File: src/rtl/mips_cycle_controller.sv
// Multi-cycle control sequencer for the 32-bit MIPS core: walks each instruction through
// FETCH/DECODE/EXECUTE/MEMORY/WRITEBACK and drives PC, IR, memory and register-file strobes.
module mips_cycle_controller #(
  parameter int RETIRE_W = 32
) (
  input  logic                clk,
  input  logic                rst_n,
  input  logic [5:0]          opcode,
  input  logic                zero,
  input  logic                imem_ready,
  input  logic                dmem_ready,
  output logic [2:0]          state,
  output logic                imem_req,
  output logic                ir_we,
  output logic                dmem_req,
  output logic                dmem_we,
  output logic                alu_src,
  output logic [1:0]          alu_op,
  output logic                reg_we,
  output logic                mem_to_reg,
  output logic                pc_we,
  output logic [1:0]          pc_src,
  output logic [RETIRE_W-1:0] instret,
  output logic                illegal,
  output logic                halted
);

  typedef enum logic [2:0] {
    FETCH     = 3'd0,
    DECODE    = 3'd1,
    EXECUTE   = 3'd2,
    MEMORY    = 3'd3,
    WRITEBACK = 3'd4,
    HALT      = 3'd5
  } state_e;

  localparam logic [5:0] OP_RTYPE = 6'b000000;
  localparam logic [5:0] OP_ADDI  = 6'b001000;
  localparam logic [5:0] OP_LW    = 6'b100011;
  localparam logic [5:0] OP_SW    = 6'b101011;
  localparam logic [5:0] OP_BEQ   = 6'b000100;
  localparam logic [5:0] OP_J     = 6'b000010;
  localparam logic [5:0] OP_HALT  = 6'b111111;

  localparam logic [1:0] ALU_ADD   = 2'b00;
  localparam logic [1:0] ALU_SUB   = 2'b01;
  localparam logic [1:0] ALU_FUNCT = 2'b10;

  localparam logic [1:0] PC_SEQ    = 2'd0;
  localparam logic [1:0] PC_BRANCH = 2'd1;
  localparam logic [1:0] PC_JUMP   = 2'd2;

  localparam logic [RETIRE_W-1:0] RetireOne = {{(RETIRE_W-1){1'b0}}, 1'b1};

  state_e              state_q, state_d;
  logic [5:0]          op_q, op_d;
  logic [RETIRE_W-1:0] instret_q;
  logic                illegal_q;
  logic                retire;
  logic                set_illegal;

  always_ff @(posedge clk or negedge rst_n) begin
    if (!rst_n) begin
      state_q   <= FETCH;
      op_q      <= '0;
      instret_q <= '0;
      illegal_q <= 1'b0;
    end else begin
      state_q <= state_d;
      op_q    <= op_d;
      if (retire) begin
        instret_q <= instret_q + RetireOne;
      end
      if (set_illegal) begin
        illegal_q <= 1'b1;
      end
    end
  end

  // DECODE branches on the live opcode; later states use only the opcode captured in op_q.
  always_comb begin
    state_d     = state_q;
    op_d        = op_q;
    retire      = 1'b0;
    set_illegal = 1'b0;
    imem_req    = 1'b0;
    ir_we       = 1'b0;
    dmem_req    = 1'b0;
    dmem_we     = 1'b0;
    alu_src     = 1'b0;
    alu_op      = ALU_ADD;
    reg_we      = 1'b0;
    mem_to_reg  = 1'b0;
    pc_we       = 1'b0;
    pc_src      = PC_SEQ;
    halted      = 1'b0;

    case (state_q)
      FETCH: begin
        imem_req = 1'b1;
        if (imem_ready) begin
          ir_we   = rst_n;
          state_d = DECODE;
        end
      end

      DECODE: begin
        op_d = opcode;
        case (opcode)
          OP_J: begin
            pc_we   = 1'b1;
            pc_src  = PC_JUMP;
            retire  = 1'b1;
            state_d = FETCH;
          end
          OP_HALT: begin
            state_d = HALT;
          end
          OP_RTYPE, OP_ADDI, OP_LW, OP_SW, OP_BEQ: begin
            state_d = EXECUTE;
          end
          default: begin
            pc_we       = 1'b1;
            set_illegal = 1'b1;
            state_d     = FETCH;
          end
        endcase
      end

      EXECUTE: begin
        alu_src = (op_q == OP_ADDI) || (op_q == OP_LW) || (op_q == OP_SW);
        if (op_q == OP_BEQ) begin
          alu_op = ALU_SUB;
        end else if (op_q == OP_RTYPE) begin
          alu_op = ALU_FUNCT;
        end
        case (op_q)
          OP_BEQ: begin
            pc_we   = 1'b1;
            pc_src  = zero ? PC_BRANCH : PC_SEQ;
            retire  = 1'b1;
            state_d = FETCH;
          end
          OP_LW, OP_SW: begin
            state_d = MEMORY;
          end
          default: begin
            state_d = WRITEBACK;
          end
        endcase
      end

      MEMORY: begin
        dmem_req = 1'b1;
        dmem_we  = (op_q == OP_SW);
        if (dmem_ready) begin
          if (op_q == OP_SW) begin
            pc_we   = 1'b1;
            retire  = 1'b1;
            state_d = FETCH;
          end else begin
            state_d = WRITEBACK;
          end
        end
      end

      WRITEBACK: begin
        reg_we     = 1'b1;
        mem_to_reg = (op_q == OP_LW);
        pc_we      = 1'b1;
        retire     = 1'b1;
        state_d    = FETCH;
      end

      HALT: begin
        halted = 1'b1;
      end

      default: begin
        state_d = FETCH;
      end
    endcase
  end

  assign state   = state_q;
  assign instret = instret_q;
  assign illegal = illegal_q;

endmodule

File: config.mk
export PLATFORM = ihp-sg13g2
export DESIGN_NAME = mips_cycle_controller
export DESIGN_NICKNAME = d
export VERILOG_FILES = /design/src/rtl/mips_cycle_controller.sv
export SDC_FILE = /design/constraint.sdc
export NUM_CORES = 1
export LEC_CHECK = 0
export ABC_AREA = 1
export BUFFER_PORTS_ARGS = -buffer_cell sg13g2_buf_2
export CELL_PAD_IN_SITES_DETAIL_PLACEMENT = 0
export CELL_PAD_IN_SITES_GLOBAL_PLACEMENT = 2
export CORE_UTILIZATION = 37
export CTS_CLUSTER_DIAMETER = 80
export CTS_CLUSTER_SIZE = 7
export DETAILED_ROUTE_END_ITERATION = 7
export PLACE_DENSITY_LB_ADDON = 0.1
export SLEW_MARGIN = 20
export SYNTH_ARGS = -nofsm -noshare
export SYNTH_HDL_FRONTEND = slang
export SYNTH_SLANG_ARGS = --single-unit
File: constraint.sdc
create_clock -name clk -period 3.05 [get_ports clk]
set_input_delay 0.61 -clock clk [delete_from_list [all_inputs] [get_ports clk]]
set_output_delay 0.61 -clock clk [all_outputs]
set_load 0.005 [all_outputs]
**After elaboration in Yosys (flattened, before gate mapping)**

Index checks and enable logic that the tools add are counted.

- Bits in registers: 42
- Bits in latches: 0
- RAM bits: 0
- Memory bits (read-only): 0
- Input bits: 11
- Output and inout bits: 49
- Logic and storage cells: 64
- Memories: 0

- Add/sub/neg operators: 1
- Multiply operators: 0
- Divide/modulo/power cells: 0
- Order comparisons: 0
- Equality and inequality tests: 17
- Shift-type cells: 0
- Mux-type cells: 31
- Bitwise gates (word level): 1
- Reduce and logical (&&, ||, !) cells: 10

Operator list:

| cell | count |
|---|---|
| adder 32 x 1 -> 32 bit (second input constant) | 1 |
| equality test 6 bit (second input constant) | 5 |
| 2-to-1 mux 1 bit | 18 |
| case mux 3 bit (5 select lines) | 1 |
| equality test 6 x 3 -> 1 bit (second input constant) | 2 |
| equality test 6 x 4 -> 1 bit (second input constant) | 2 |
| zero test 6 bit | 2 |
| case mux 3 bit (2 select lines) | 2 |
| 2-to-1 mux 3 bit | 3 |
| 2-to-1 mux 2 bit | 4 |
| case mux 1 bit (4 select lines) | 2 |
| OR reduction 7 bit | 1 |
| equality test 3 x 2 -> 1 bit (second input constant) | 2 |
| equality test 3 bit (second input constant) | 2 |
| equality test 6 x 2 -> 1 bit (second input constant) | 1 |
| OR reduction 6 bit | 1 |
| OR reduction 5 bit | 1 |
| inequality test 2 bit (second input constant) | 2 |
| case mux 2 bit (2 select lines) | 1 |
| equality test 3 x 1 -> 1 bit (second input constant) | 1 |
| zero test 3 bit | 1 |
| AND reduction 3 bit | 1 |
| logical OR 1 bit | 2 |
| OR reduction 2 bit | 1 |
| inverter 1 bit | 1 |

**Logic depth before layout (Yosys ltp)**

Gate-level depths: netlist (run 1).

- Word-level depth: 4
- Mapped depth: 15
- Gate-level depth less buffers: 14

**Worst setup path after synthesis (run 1)**

No wires, ideal clock.

- Path kind: in2reg
- From: input port opcode[5]
- To: register instret_q[27] (netlist: instret[27])
- Library setup time: 0.123 ns
- Arrival: 1.707 ns
- Data required time: 2.927 ns
- Path slack: 1.220 ns
- Stages: 12
- Buffers on the path: 1
- Cells stage by stage: inv_2 > nand3_1 > nor2b_1 > inv_1 > nor2_2 > inv_1 > nand3_1 > buf_4 > nand4_1 > nor3_2 > nand4_1 > xnor2_1

- Cells in the longest elaborated chain, start to end: 3

RTL lines:

| item | RTL line | RTL |
|---|---|---|
| from (decl) | 8 | `input logic [5:0] opcode,` |
| equality test 6 x 2 -> 1 bit | 109 | `case (opcode)` |
| 2-to-1 mux 1 bit | 109 |  |
| case mux 1 bit (4 select lines) | 98 | `case (state_q)` |
| to (signal assigned) | 72 | `instret_q <= instret_q + RetireOne;` |
| to (decl) | 57 | `logic [RETIRE_W-1:0] instret_q;` |

Every way passes these cells.
A chain may end at the register's enable or synchronous reset.

**Worst setup path after layout (run 1)**

- From: input port opcode[0]
- To: output port pc_we

- Cells in the longest elaborated chain, start to end: 4
- Elaborated cells on any way between the ends: 9
- Those cells by class: eq/ne (5); mux (2); reduce/logical (2)

RTL lines:

| item | RTL line | RTL |
|---|---|---|
| equality test 6 x 4 -> 1 bit (tied with other cells) | 109 |  |
| OR reduction 6 bit (no line) * | - |  |
| 2-to-1 mux 1 bit * | 109 |  |
| case mux 1 bit (4 select lines) * | 98 |  |
| to (decl) | 21 | `output logic pc_we,` |

Mark *: on every way between the ends. The rest lies on a longest branch, timed or not.

==> impl_metrics.json, run 1 <==
{
  "status": "finished clean",
  "area_delta_synth_final_pct": 18.2,
  "synth_cell_types": 26,
  "cts_made_buffers": 9,
  "critPathBufInv": 4,
  "hold_viol_final": 0,
  "die_h_um": 139,
  "dieArea_um2": 19300,
  "period_share_pct": 64.4,
  "critical_path_class": "in -> out",
  "grt-ovfl-total": 0,
  "synth_ff_type": "dfrbpq_1",
  "htreeDepth": 3,
  "p_seq_share_pct": 64.9,
  "vias": 1811,
  "swShare_pct": 23.6,
  "via_per_inst": 5.39,
  "cp.required_ps": 2440,
  "antenna_cells": 0,
  "ctsLongestPathBuffers": 2,
  "drv_cap": 0,
  "die_w_um": 139,
  "clockPowerShare_pct": 16.8,
  "cp_top_family": "simple AND/OR/NAND/NOR gates",
  "worst_setup_path_start_kind": "primary input",
  "worst_slack_ps": 1080,
  "grtUsageTotal_pct": 5.97,
  "final_nets": 343,
  "cts_tree": "done",
  "postRouteAntennaNets": 0,
  "grt_first_pass_wirelength_mm": 12.7,
  "route.detailed.drc": 0,
  "gp_congestion": 0.483,
  "yosysTopAreaCellShare_pct": 51.5,
  "internal_power_uw": 1100,
  "clk_latency_ps": 230,
  "synth_xor_area_share_pct": 8.35,
  "initial_core_util_pct": 37.8,
  "critPathArrivalTime_ps": 1360,
  "leakage_uw": 0.380,
  "finClkSkew_ps": 7.92,
  "synth-simple-area-share_pct": 27.6,
  "fin_tns_setup_ps": 0,
  "dp.cells": 321,
  "ys_warn_count": 1,
  "timing.critical_path.cells": "buf_2 -> inv_1 -> nand3_1 -> nor2b_1 -> inv_1 -> o21ai_1 -> nand2b_1 -> nand3_1 -> buf_2",
  "synth_comb_area_leader": "simple AND/OR/NAND/NOR gates",
  "fmax_mhz": 509,
  "cts_sinks": 42,
  "synth_cells": 257,
  "combPwrFrac_pct": 18.3,
  "critPathSlowestCell": "o21ai_1",
  "cts_resized": 0,
  "first_pass_iters": 4,
  "hpwl_mm": 6.26,
  "post-cts-setup-buffers": 0,
  "drive_gt1_share_pct": 25.3,
  "nWellTaps": 0,
  "antenna_found_initial": 0,
  "drtIter0Drc": 131,
  "synth_compound_area_share_pct": 5.22,
  "synth_top_area_cell": "dfrbpq_1",
  "min_path_type": "reg -> reg",
  "synth_seq_area_share_pct": 51.5,
  "muxShareOfSynthArea_pct": 0.454,
  "critPathMaxFanout": 3,
  "wl_per_cell_um": 23.2,
  "drv_fanout": 0,
  "layout.cells.non_filler": 336,
  "tightest_slew_ps": 321,
  "ctsHoldBuffers": 0,
  "p_per_area_nw_per_um2": 306,
  "p_sw_uw": 341,
  "grt_pass1_vias": 1971,
  "drv_slew": 0,
  "ios": 60,
  "slowest_delay_ps": 120,
  "vdd_drop_max_mv": 2.00,
  "crit_path_end_kind": "output port",
  "port_buffers": 59,
  "syn_area_um2": 4000,
  "setup_viol": 0,
  "syn_nets": 268,
  "core_um2": 10600,
  "rsz0062_at_grt": "no",
  "relSlewSlack_pct": 87.2,
  "grt_max_degree": 9,
  "synth.area.top_cells": "dfrbpq_1 51%, xnor2_1 6.5%, nand2_1 6.2%",
  "fin_crit_ps": 1970,
  "p_total_uw": 1440,
  "cts_root_buf": "buf_4",
  "syn_area_per_cell_um2": 15.6,
  "cts.clk_slew.worst_paths_ps": 40,
  "totalWireLength_mm": 7.78,
  "dp_slack_ps": 890,
  "fp-row-count": 27,
  "synth_seq_cells": 42
}
## per-layer routing
| layer | wire [um] | GRT usage [%] | vias up |
|---|---|---|---|
| Metal3 | 3840 | 10.4 | 4 |
| Metal2 | 3930 | 13.9 | 796 |
| Metal1 | - | - | 1011 |
| Metal5 | 0 | 0 | - |
| Metal4 | 9 | 0 | 0 |
## per-stage QoR
| stage | hold slack (ps) | utilization, % | instance area [um2] |
|---|---|---|---|
| finish | 287 | 44.7 | 4730 |
| global route | 301 | 44.7 | 4730 |
| CTS | 294 | 44.7 | 4730 |
| detailed placement | 278 | 43.1 | 4560 |
| global placement | 272 | 43.1 | 4560 |
| floorplan | 268 | - | 4000 |
## power groups by stage
| stage | logic, uW | registers [uW] | clock network [uW] |
|---|---|---|---|
| 2_1_floorplan | 161 | 931 | 0 |
| 6_report | 264 | 938 | 243 |
| 4_1_cts | 272 | 939 | 255 |
| 3_3_place_gp | 273 | 948 | 0 |
| 5_1_grt | 311 | 949 | 277 |
| 3_5_place_dp | 270 | 950 | 0 |
## cells by family (layout without fill, tap and decap cells)
kind of cell | Yosys count | in the layout
XOR/XNOR | 23 | 23
AO/OA/AOI/OAI | 22 | 22
AND/OR/NAND/NOR | 122 | 122
multiplexers | 1 | 1
flip-flops | 42 | 42
buffers and inverters | 47 | 126
## layout make-up
type | instances | area, um2
clock buffer | 9 | 131
timing repair buffer | 67 | 593
inverter | 44 | 249
fill | 677 | 5860
clock inverter | 6 | 32.7
multi-input combinational | 168 | 1660
sequential | 42 | 2060
## sequential cells by signal, summed over array words and instances (netlist names)
name and cells:
instret 32, op_q 6, state 3, illegal 1
## Yosys cell counts (3+ instances only)
| library cell | instances |
|---|---|
| dfrbpq_1 | 42 |
| inv_2 | 5 |
| xnor2_1 | 18 |
| nand2b_1 | 3 |
| nor4_2 | 3 |
| a21oi_1 | 8 |
| nand2_1 | 34 |
| nor2b_1 | 12 |
| nand4_1 | 8 |
| nor3_1 | 13 |
| nand2_2 | 4 |
| and3_1 | 3 |
| xor2_1 | 5 |
| nand3_1 | 13 |
| nor2_2 | 3 |
| o21ai_1 | 11 |
| nor2_1 | 20 |
| inv_1 | 39 |
## final timing paths
check	startpoint	to	slack, ps	cells after the start
max	opcode[0]	pc_we	1080	9
min	instret[31]$_DFFE_PN0P_	instret[31]$_DFFE_PN0P_	290	1
max reg2reg	op_q[1]$_DFFE_PN0P_	instret[26]$_DFFE_PN0P_	1230	8
min reg2reg	instret[31]$_DFFE_PN0P_	instret[31]$_DFFE_PN0P_	290	1
max in group asynchronous	rst_n	instret[4]$_DFFE_PN0P_	1710	4
min in group asynchronous	rst_n	instret[14]$_DFFE_PN0P_	820	2
## worst reg2reg max path, delay by kind of cell, from the launching register on
family        cells  stage delay, ps
flops             1             210
xor+xnor          1             120
simple gates      7            1370
## cells in the final DEF, fill, tap and decap left out, drive strengths merged
master | Yosys | layout
nor4 | 5 | 5
nor2b | 12 | 12
nand4 | 8 | 8
dfrbpq | 42 | 42
and3 | 3 | 3
a22oi | 2 | 2
nand2 | 38 | 38
nand3 | 13 | 13
mux2 | 1 | 1
nor2 | 23 | 23
xnor2 | 18 | 18
and2 | 2 | 2
xor2 | 5 | 5
a21oi | 8 | 8
nor3 | 15 | 15
inv | 44 | 50
o21ai | 11 | 11
a221oi | 1 | 1
nand2b | 3 | 3
buf | 3 | 76
(Power assumes the default switching activity.)
==> inputs of run 2 (changes only) <==
Settings changed: CORE_UTILIZATION 37 to 34.
Clock period 3.05 ns to 2 ns, I/O delays scaled along.
==> run 2 against run 1 <==
  * Sequential share of layout area shrank 0.35 points
  * Combinational power is 54% higher
  * Worst setup slack lost 810 ps
  * Core utilization decreased by 3.0 points
  * Final cell count up 1.5%
  * Non-clock buffer count is 5 higher
  * Die area rose by 6.6%
  * Register-to-register slack lost 950 ps
==> impl_metrics.json, run 2 (synthesis results as in run 1) <==
{
  "grt-ovfl-total": 0,
  "drv_slew": 0,
  "timing.critical_path.cells": "nand4_1 -> nor2_2 -> nand3_1 -> nand3_1 -> nand4_1 -> nor3_2 -> nand3_1 -> xnor2_1",
  "cp.required_ps": 2110,
  "cts_root_buf": "buf_4",
  "cts_tree": "done",
  "final_cell_mix": "60 x buf_2, 45 x inv_1, 42 x dfrbpq_1, 34 x nand2_1, 20 x nor2_1",
  "fin_crit_ps": 1720,
  "dp.cells": 326,
  "holdPathStages": 1,
  "worst_setup_path_start_kind": "flop",
  "gp_congestion": 0.472,
  "wl_metal3_mm": 3.86,
  "rsz0062_at_grt": "no",
  "hold_viol_final": 0,
  "wl_per_cell_um": 22.5,
  "metal2_length_mm": 3.80,
  "setup_viol": 0,
  "route.detailed.drc": 0,
  "hpwl_mm": 6.32,
  "antenna_cells": 0,
  "postRouteAntennaNets": 0,
  "p_per_area_nw_per_um2": 461,
  "layout.cells.non_filler": 341,
  "initial_core_util_pct": 35.0,
  "final_util_pct": 41.7,
  "die_w_um": 143,
  "largest_reg_flops": 32,
  "drv_fanout": 0,
  "drtIter0Drc": 86,
  "worst_path_most_repeated_cell": "nand3_1",
  "finClkSkew_ps": 4.18,
  "grtUsageTotal_pct": 5.57,
  "multiInputGateArea_um2": 1660,
  "drv_cap": 0,
  "final_nets": 348,
  "cts_resized": 0,
  "layout_commonest_cell": "buf_2",
  "port_buffers": 59,
  "critPathArrivalTime_ps": 1840,
  "cts.clk_slew.worst_paths_ps": 40,
  "relSlewSlack_pct": 88.1,
  "grt_pass1_vias": 2004,
  "critical_path_class": "reg -> reg",
  "clk_latency_ps": 230,
  "route.metal4.wl_um": 12,
  "period_share_pct": 86.2,
  "critPathMaxFanout": 7,
  "nWellTaps": 0,
  "dieArea_um2": 20600,
  "r2r_cells": 8,
  "antenna_found_initial": 0,
  "min_path_type": "reg -> reg",
  "tightest_slew_ps": 298,
  "cts_made_buffers": 9,
  "fmax_mhz": 580,
  "core_um2": 11400,
  "fp-row-count": 28,
  "leakage_uw": 0.431,
  "post-cts-setup-buffers": 0,
  "vias": 1812,
  "status": "finished clean",
  "htreeDepth": 3,
  "area_delta_synth_final_pct": 19.1,
  "fillers": 752,
  "slowest_delay_ps": 270,
  "die_h_um": 143,
  "ctsHoldBuffers": 0,
  "ctsLongestPathBuffers": 2,
  "ios": 60,
  "grt_max_degree": 9,
  "totalWireLength_mm": 7.67,
  "drive_gt1_share_pct": 25.2,
  "vdd_drop_max_mv": 5.95,
  "critPathSlowestCell": "nand4_1",
  "grt_first_pass_wirelength_mm": 12.7,
  "fin_tns_setup_ps": 0,
  "crit_path_end_kind": "flop",
  "cts_sinks": 42,
  "seqCellArea_um2": 2060,
  "first_pass_iters": 4,
  "via_per_inst": 5.31
}
run 2: cell types whose count changed in the layout (fill, tap and decap cells not counted):
cell	previous run	this run
buf_1	8	12
buf_2	59	60
run 2: final cells by class:
type,count,share of cell area (%)
clock buffers,9,2.74
flip-flops and latches,42,43.2
clock inverters,6,0.685
repair buffers,72,13.3
inverters,44,5.22
multi-input cells,168,34.9
run 2: power breakdown:
part	internal [uW]	total, uW	switching [uW]
combinational	188	407	219
sequential	1320	1430	104
clock	174	366	191
run 2: metal layers:
metal / share of wire, % / track usage [%]
Metal3: 50 / 9.55
Metal2: 50 / 13.1
Metal5: 0 / 0
Metal4: 0.16 / 0
run 2: path summary, 6_finish.rpt:
| check | to | slack [ps] | from |
|---|---|---|---|
| max | instret[26]$_DFFE_PN0P_ | 280 | op_q[5]$_DFFE_PN0P_ |
| min | instret[31]$_DFFE_PN0P_ | 280 | instret[31]$_DFFE_PN0P_ |
| max reg2reg | instret[26]$_DFFE_PN0P_ | 280 | op_q[5]$_DFFE_PN0P_ |
| min reg2reg | instret[31]$_DFFE_PN0P_ | 280 | instret[31]$_DFFE_PN0P_ |
| max in group asynchronous | instret[31]$_DFFE_PN0P_ | 1130 | rst_n |
| min in group asynchronous | instret[11]$_DFFE_PN0P_ | 390 | rst_n |
run 2: metrics by stage:
step                      power [uW]  setup slack, ps  hold slack [ps]  cell area, um2
after floorplan                 1660              380              268            4000
after global placement          1870              204              268            4600
after detailed placement        1860              144              275            4600
after CTS                       2230              228              289            4760
after global routing            2330             34.1              311            4760
final                           2200              275              282            4760
run 2: critical path, delay by kind of cell (launching register included):
family           cells  cell delay [ps]
flip-flops           1              220
AND/OR/NAND/NOR      7             1270
XOR/XNOR             1              120
==> inputs of run 3 (changes only) <==
Settings changed: CORE_UTILIZATION 34 to 35, CTS_BUF_LIST from default to sg13g2_buf_4 sg13g2_buf_8.
==> run 3 against run 2 <==
  * Global-route usage is essentially flat
  * Fmax grew 0.80%
  * Via count grew 1.3%
  * Sequential power is essentially flat
  * Clock power grew 1%
  * Highest routed layer unchanged
  * Die area shrank 2.2%
  * Core utilization grew 2.0 points
  * Critical path depth grew 4
==> impl_metrics.json, run 3 (synthesis results as in run 1) <==
{
  "status": "finished clean",
  "ctsLongestPathBuffers": 2,
  "cp_top_family": "simple AND/OR/NAND/NOR gates",
  "ios": 60,
  "drive_gt1_share_pct": 25.1,
  "area_delta_synth_final_pct": 18.7,
  "hold_viol_final": 0,
  "nWellTaps": 0,
  "setup_viol": 0,
  "htreeDepth": 3,
  "hpwl_mm": 6.27,
  "grtUsageTotal_pct": 5.58,
  "layout.cells.non_filler": 339,
  "grt_max_degree": 9,
  "postLayoutCellArea_um2": 4750,
  "worst_setup_path_start_kind": "flop",
  "cts_root_buf": "buf_4",
  "multiInputGateArea_um2": 1660,
  "drv_slew": 0,
  "cts.clk_slew.worst_paths_ps": 40,
  "rsz0062_at_grt": "no",
  "vias": 1835,
  "tightest_slew_ps": 312,
  "antenna_cells": 0,
  "largest_reg_flops": 32,
  "postRouteAntennaNets": 0,
  "port_buffers": 59,
  "fillers": 693,
  "fmax_mhz": 584,
  "grt-ovfl-total": 0,
  "timing.critical_path.cells": "inv_2 -> nor2_2 -> nand2_2 -> inv_2 -> nand2_2 -> nor2_2 -> inv_1 -> nand3_1 -> nand4_1 -> nor3_2 -> nand3_1 -> xnor2_1",
  "period_share_pct": 85.5,
  "seqCellArea_um2": 2060,
  "postPlaceCellArea_um2": 4580,
  "final_cell_mix": "59 x buf_2, 45 x inv_1, 42 x dfrbpq_1, 34 x nand2_1, 20 x nor2_1",
  "layout_commonest_cell": "buf_2",
  "p_sw_uw": 521,
  "critPathCapture": "instret[26]$_DFFE_PN0P_",
  "post-cts-setup-buffers": 0,
  "crit_path_start": "state[0]$_DFFE_PN0P_",
  "cts_sinks": 42,
  "r2r_cells": 12,
  "ctsHoldBuffers": 0,
  "route.detailed.drc": 0,
  "crit_path_end_kind": "flop",
  "whs_ps": 287,
  "cp.required_ps": 2110,
  "min_path_type": "reg -> reg",
  "finClkSkew_ps": 5.51,
  "dieArea_um2": 20100,
  "combPwrFrac_pct": 18.4,
  "relSlewSlack_pct": 87.5,
  "first_pass_iters": 4,
  "p_seq_share_pct": 64.7,
  "r2r-start": "state[0]$_DFFE_PN0P_",
  "gp_congestion": 0.469,
  "critPathSlowestCell": "nand4_1",
  "critPathBufInv": 3,
  "r2r_slack_ps": 290,
  "wl_per_cell_um": 22.9,
  "vdd_drop_max_mv": 9.54,
  "drv_fanout": 0,
  "core_um2": 10900,
  "drv_cap": 0,
  "fin_tns_setup_ps": 0,
  "cp_num_cells": 12,
  "grt_pass1_vias": 1979,
  "final_nets": 346,
  "dp.cells": 324,
  "internal_power_uw": 1680,
  "slowest_delay_ps": 280,
  "cts_tree": "done",
  "initial_core_util_pct": 36.8,
  "swShare_pct": 23.6,
  "critPathMaxFanout": 7,
  "critPathArrivalTime_ps": 1820,
  "cts_resized": 0,
  "fin_crit_ps": 1710,
  "fp-row-count": 27,
  "p_per_area_nw_per_um2": 464,
  "die_w_um": 142,
  "clockPowerShare_pct": 16.8,
  "leakage_uw": 0.399,
  "timing.rr.end": "instret[26]$_DFFE_PN0P_",
  "clk_latency_ps": 230,
  "via_per_inst": 5.41,
  "drtIter0Drc": 52,
  "critical_path_class": "reg -> reg",
  "grt_first_pass_wirelength_mm": 12.4,
  "die_h_um": 142,
  "cts_made_buffers": 9,
  "totalWireLength_mm": 7.76,
  "antenna_found_initial": 0
}
run 3: cell types whose count changed in the layout (fill, tap and decap cells not counted):
cell / previous run / this run
buf_1: 12 / 11
buf_2: 60 / 59
run 3: worst min-delay path by stage:
stage / cells after the start / endpoint / startpoint / slack (ps)
5_1_grt: 1 / instret[31]$_DFFE_PN0P_ / instret[31]$_DFFE_PN0P_ / 310
2_1_floorplan: 1 / instret[31]$_DFFE_PN0P_ / instret[31]$_DFFE_PN0P_ / 270
3_5_place_dp: 1 / instret[31]$_DFFE_PN0P_ / instret[31]$_DFFE_PN0P_ / 280
6_report: 1 / instret[31]$_DFFE_PN0P_ / instret[31]$_DFFE_PN0P_ / 290
3_3_place_gp: 1 / instret[30]$_DFFE_PN0P_ / instret[30]$_DFFE_PN0P_ / 280
4_1_cts: 1 / instret[31]$_DFFE_PN0P_ / instret[31]$_DFFE_PN0P_ / 290
run 3: through the flow:
| stage | worst slack (ps) | utilization [%] | total power (uW) |
|---|---|---|---|
| after global placement | 157 | 42.2 | 1860 |
| after CTS | 252 | 43.7 | 2230 |
| after floorplan | 380 | - | 1660 |
| after global routing | 39.2 | 43.7 | 2330 |
| after detailed placement | 136 | 42.2 | 1860 |
| final | 289 | 43.7 | 2200 |
run 3: cell type report:
cell class | count | area share [%]
Sequential cell | 42 | 43.3
Timing Repair Buffer | 70 | 13.0
Inverter | 44 | 5.24
Clock inverter | 6 | 0.688
Multi-Input combinational cell | 168 | 35.0
Clock buffer | 9 | 2.75
run 3: power groups by stage:
stage | registers [uW] | clock network [uW] | logic [uW]
after floorplan | 1420 | 0 | 245
after global placement | 1450 | 0 | 418
after detailed placement | 1440 | 0 | 417
after CTS | 1430 | 383 | 420
after global routing | 1440 | 417 | 471
final | 1430 | 371 | 406
run 3: layer usage:
layer   GRT usage, %  up-vias  routed length [um]
Metal2          13.2      814                3940
Metal3          9.48        2                3810
Metal4             0        0                   5
Metal5             0        -                   0
Metal1             -     1019                   -
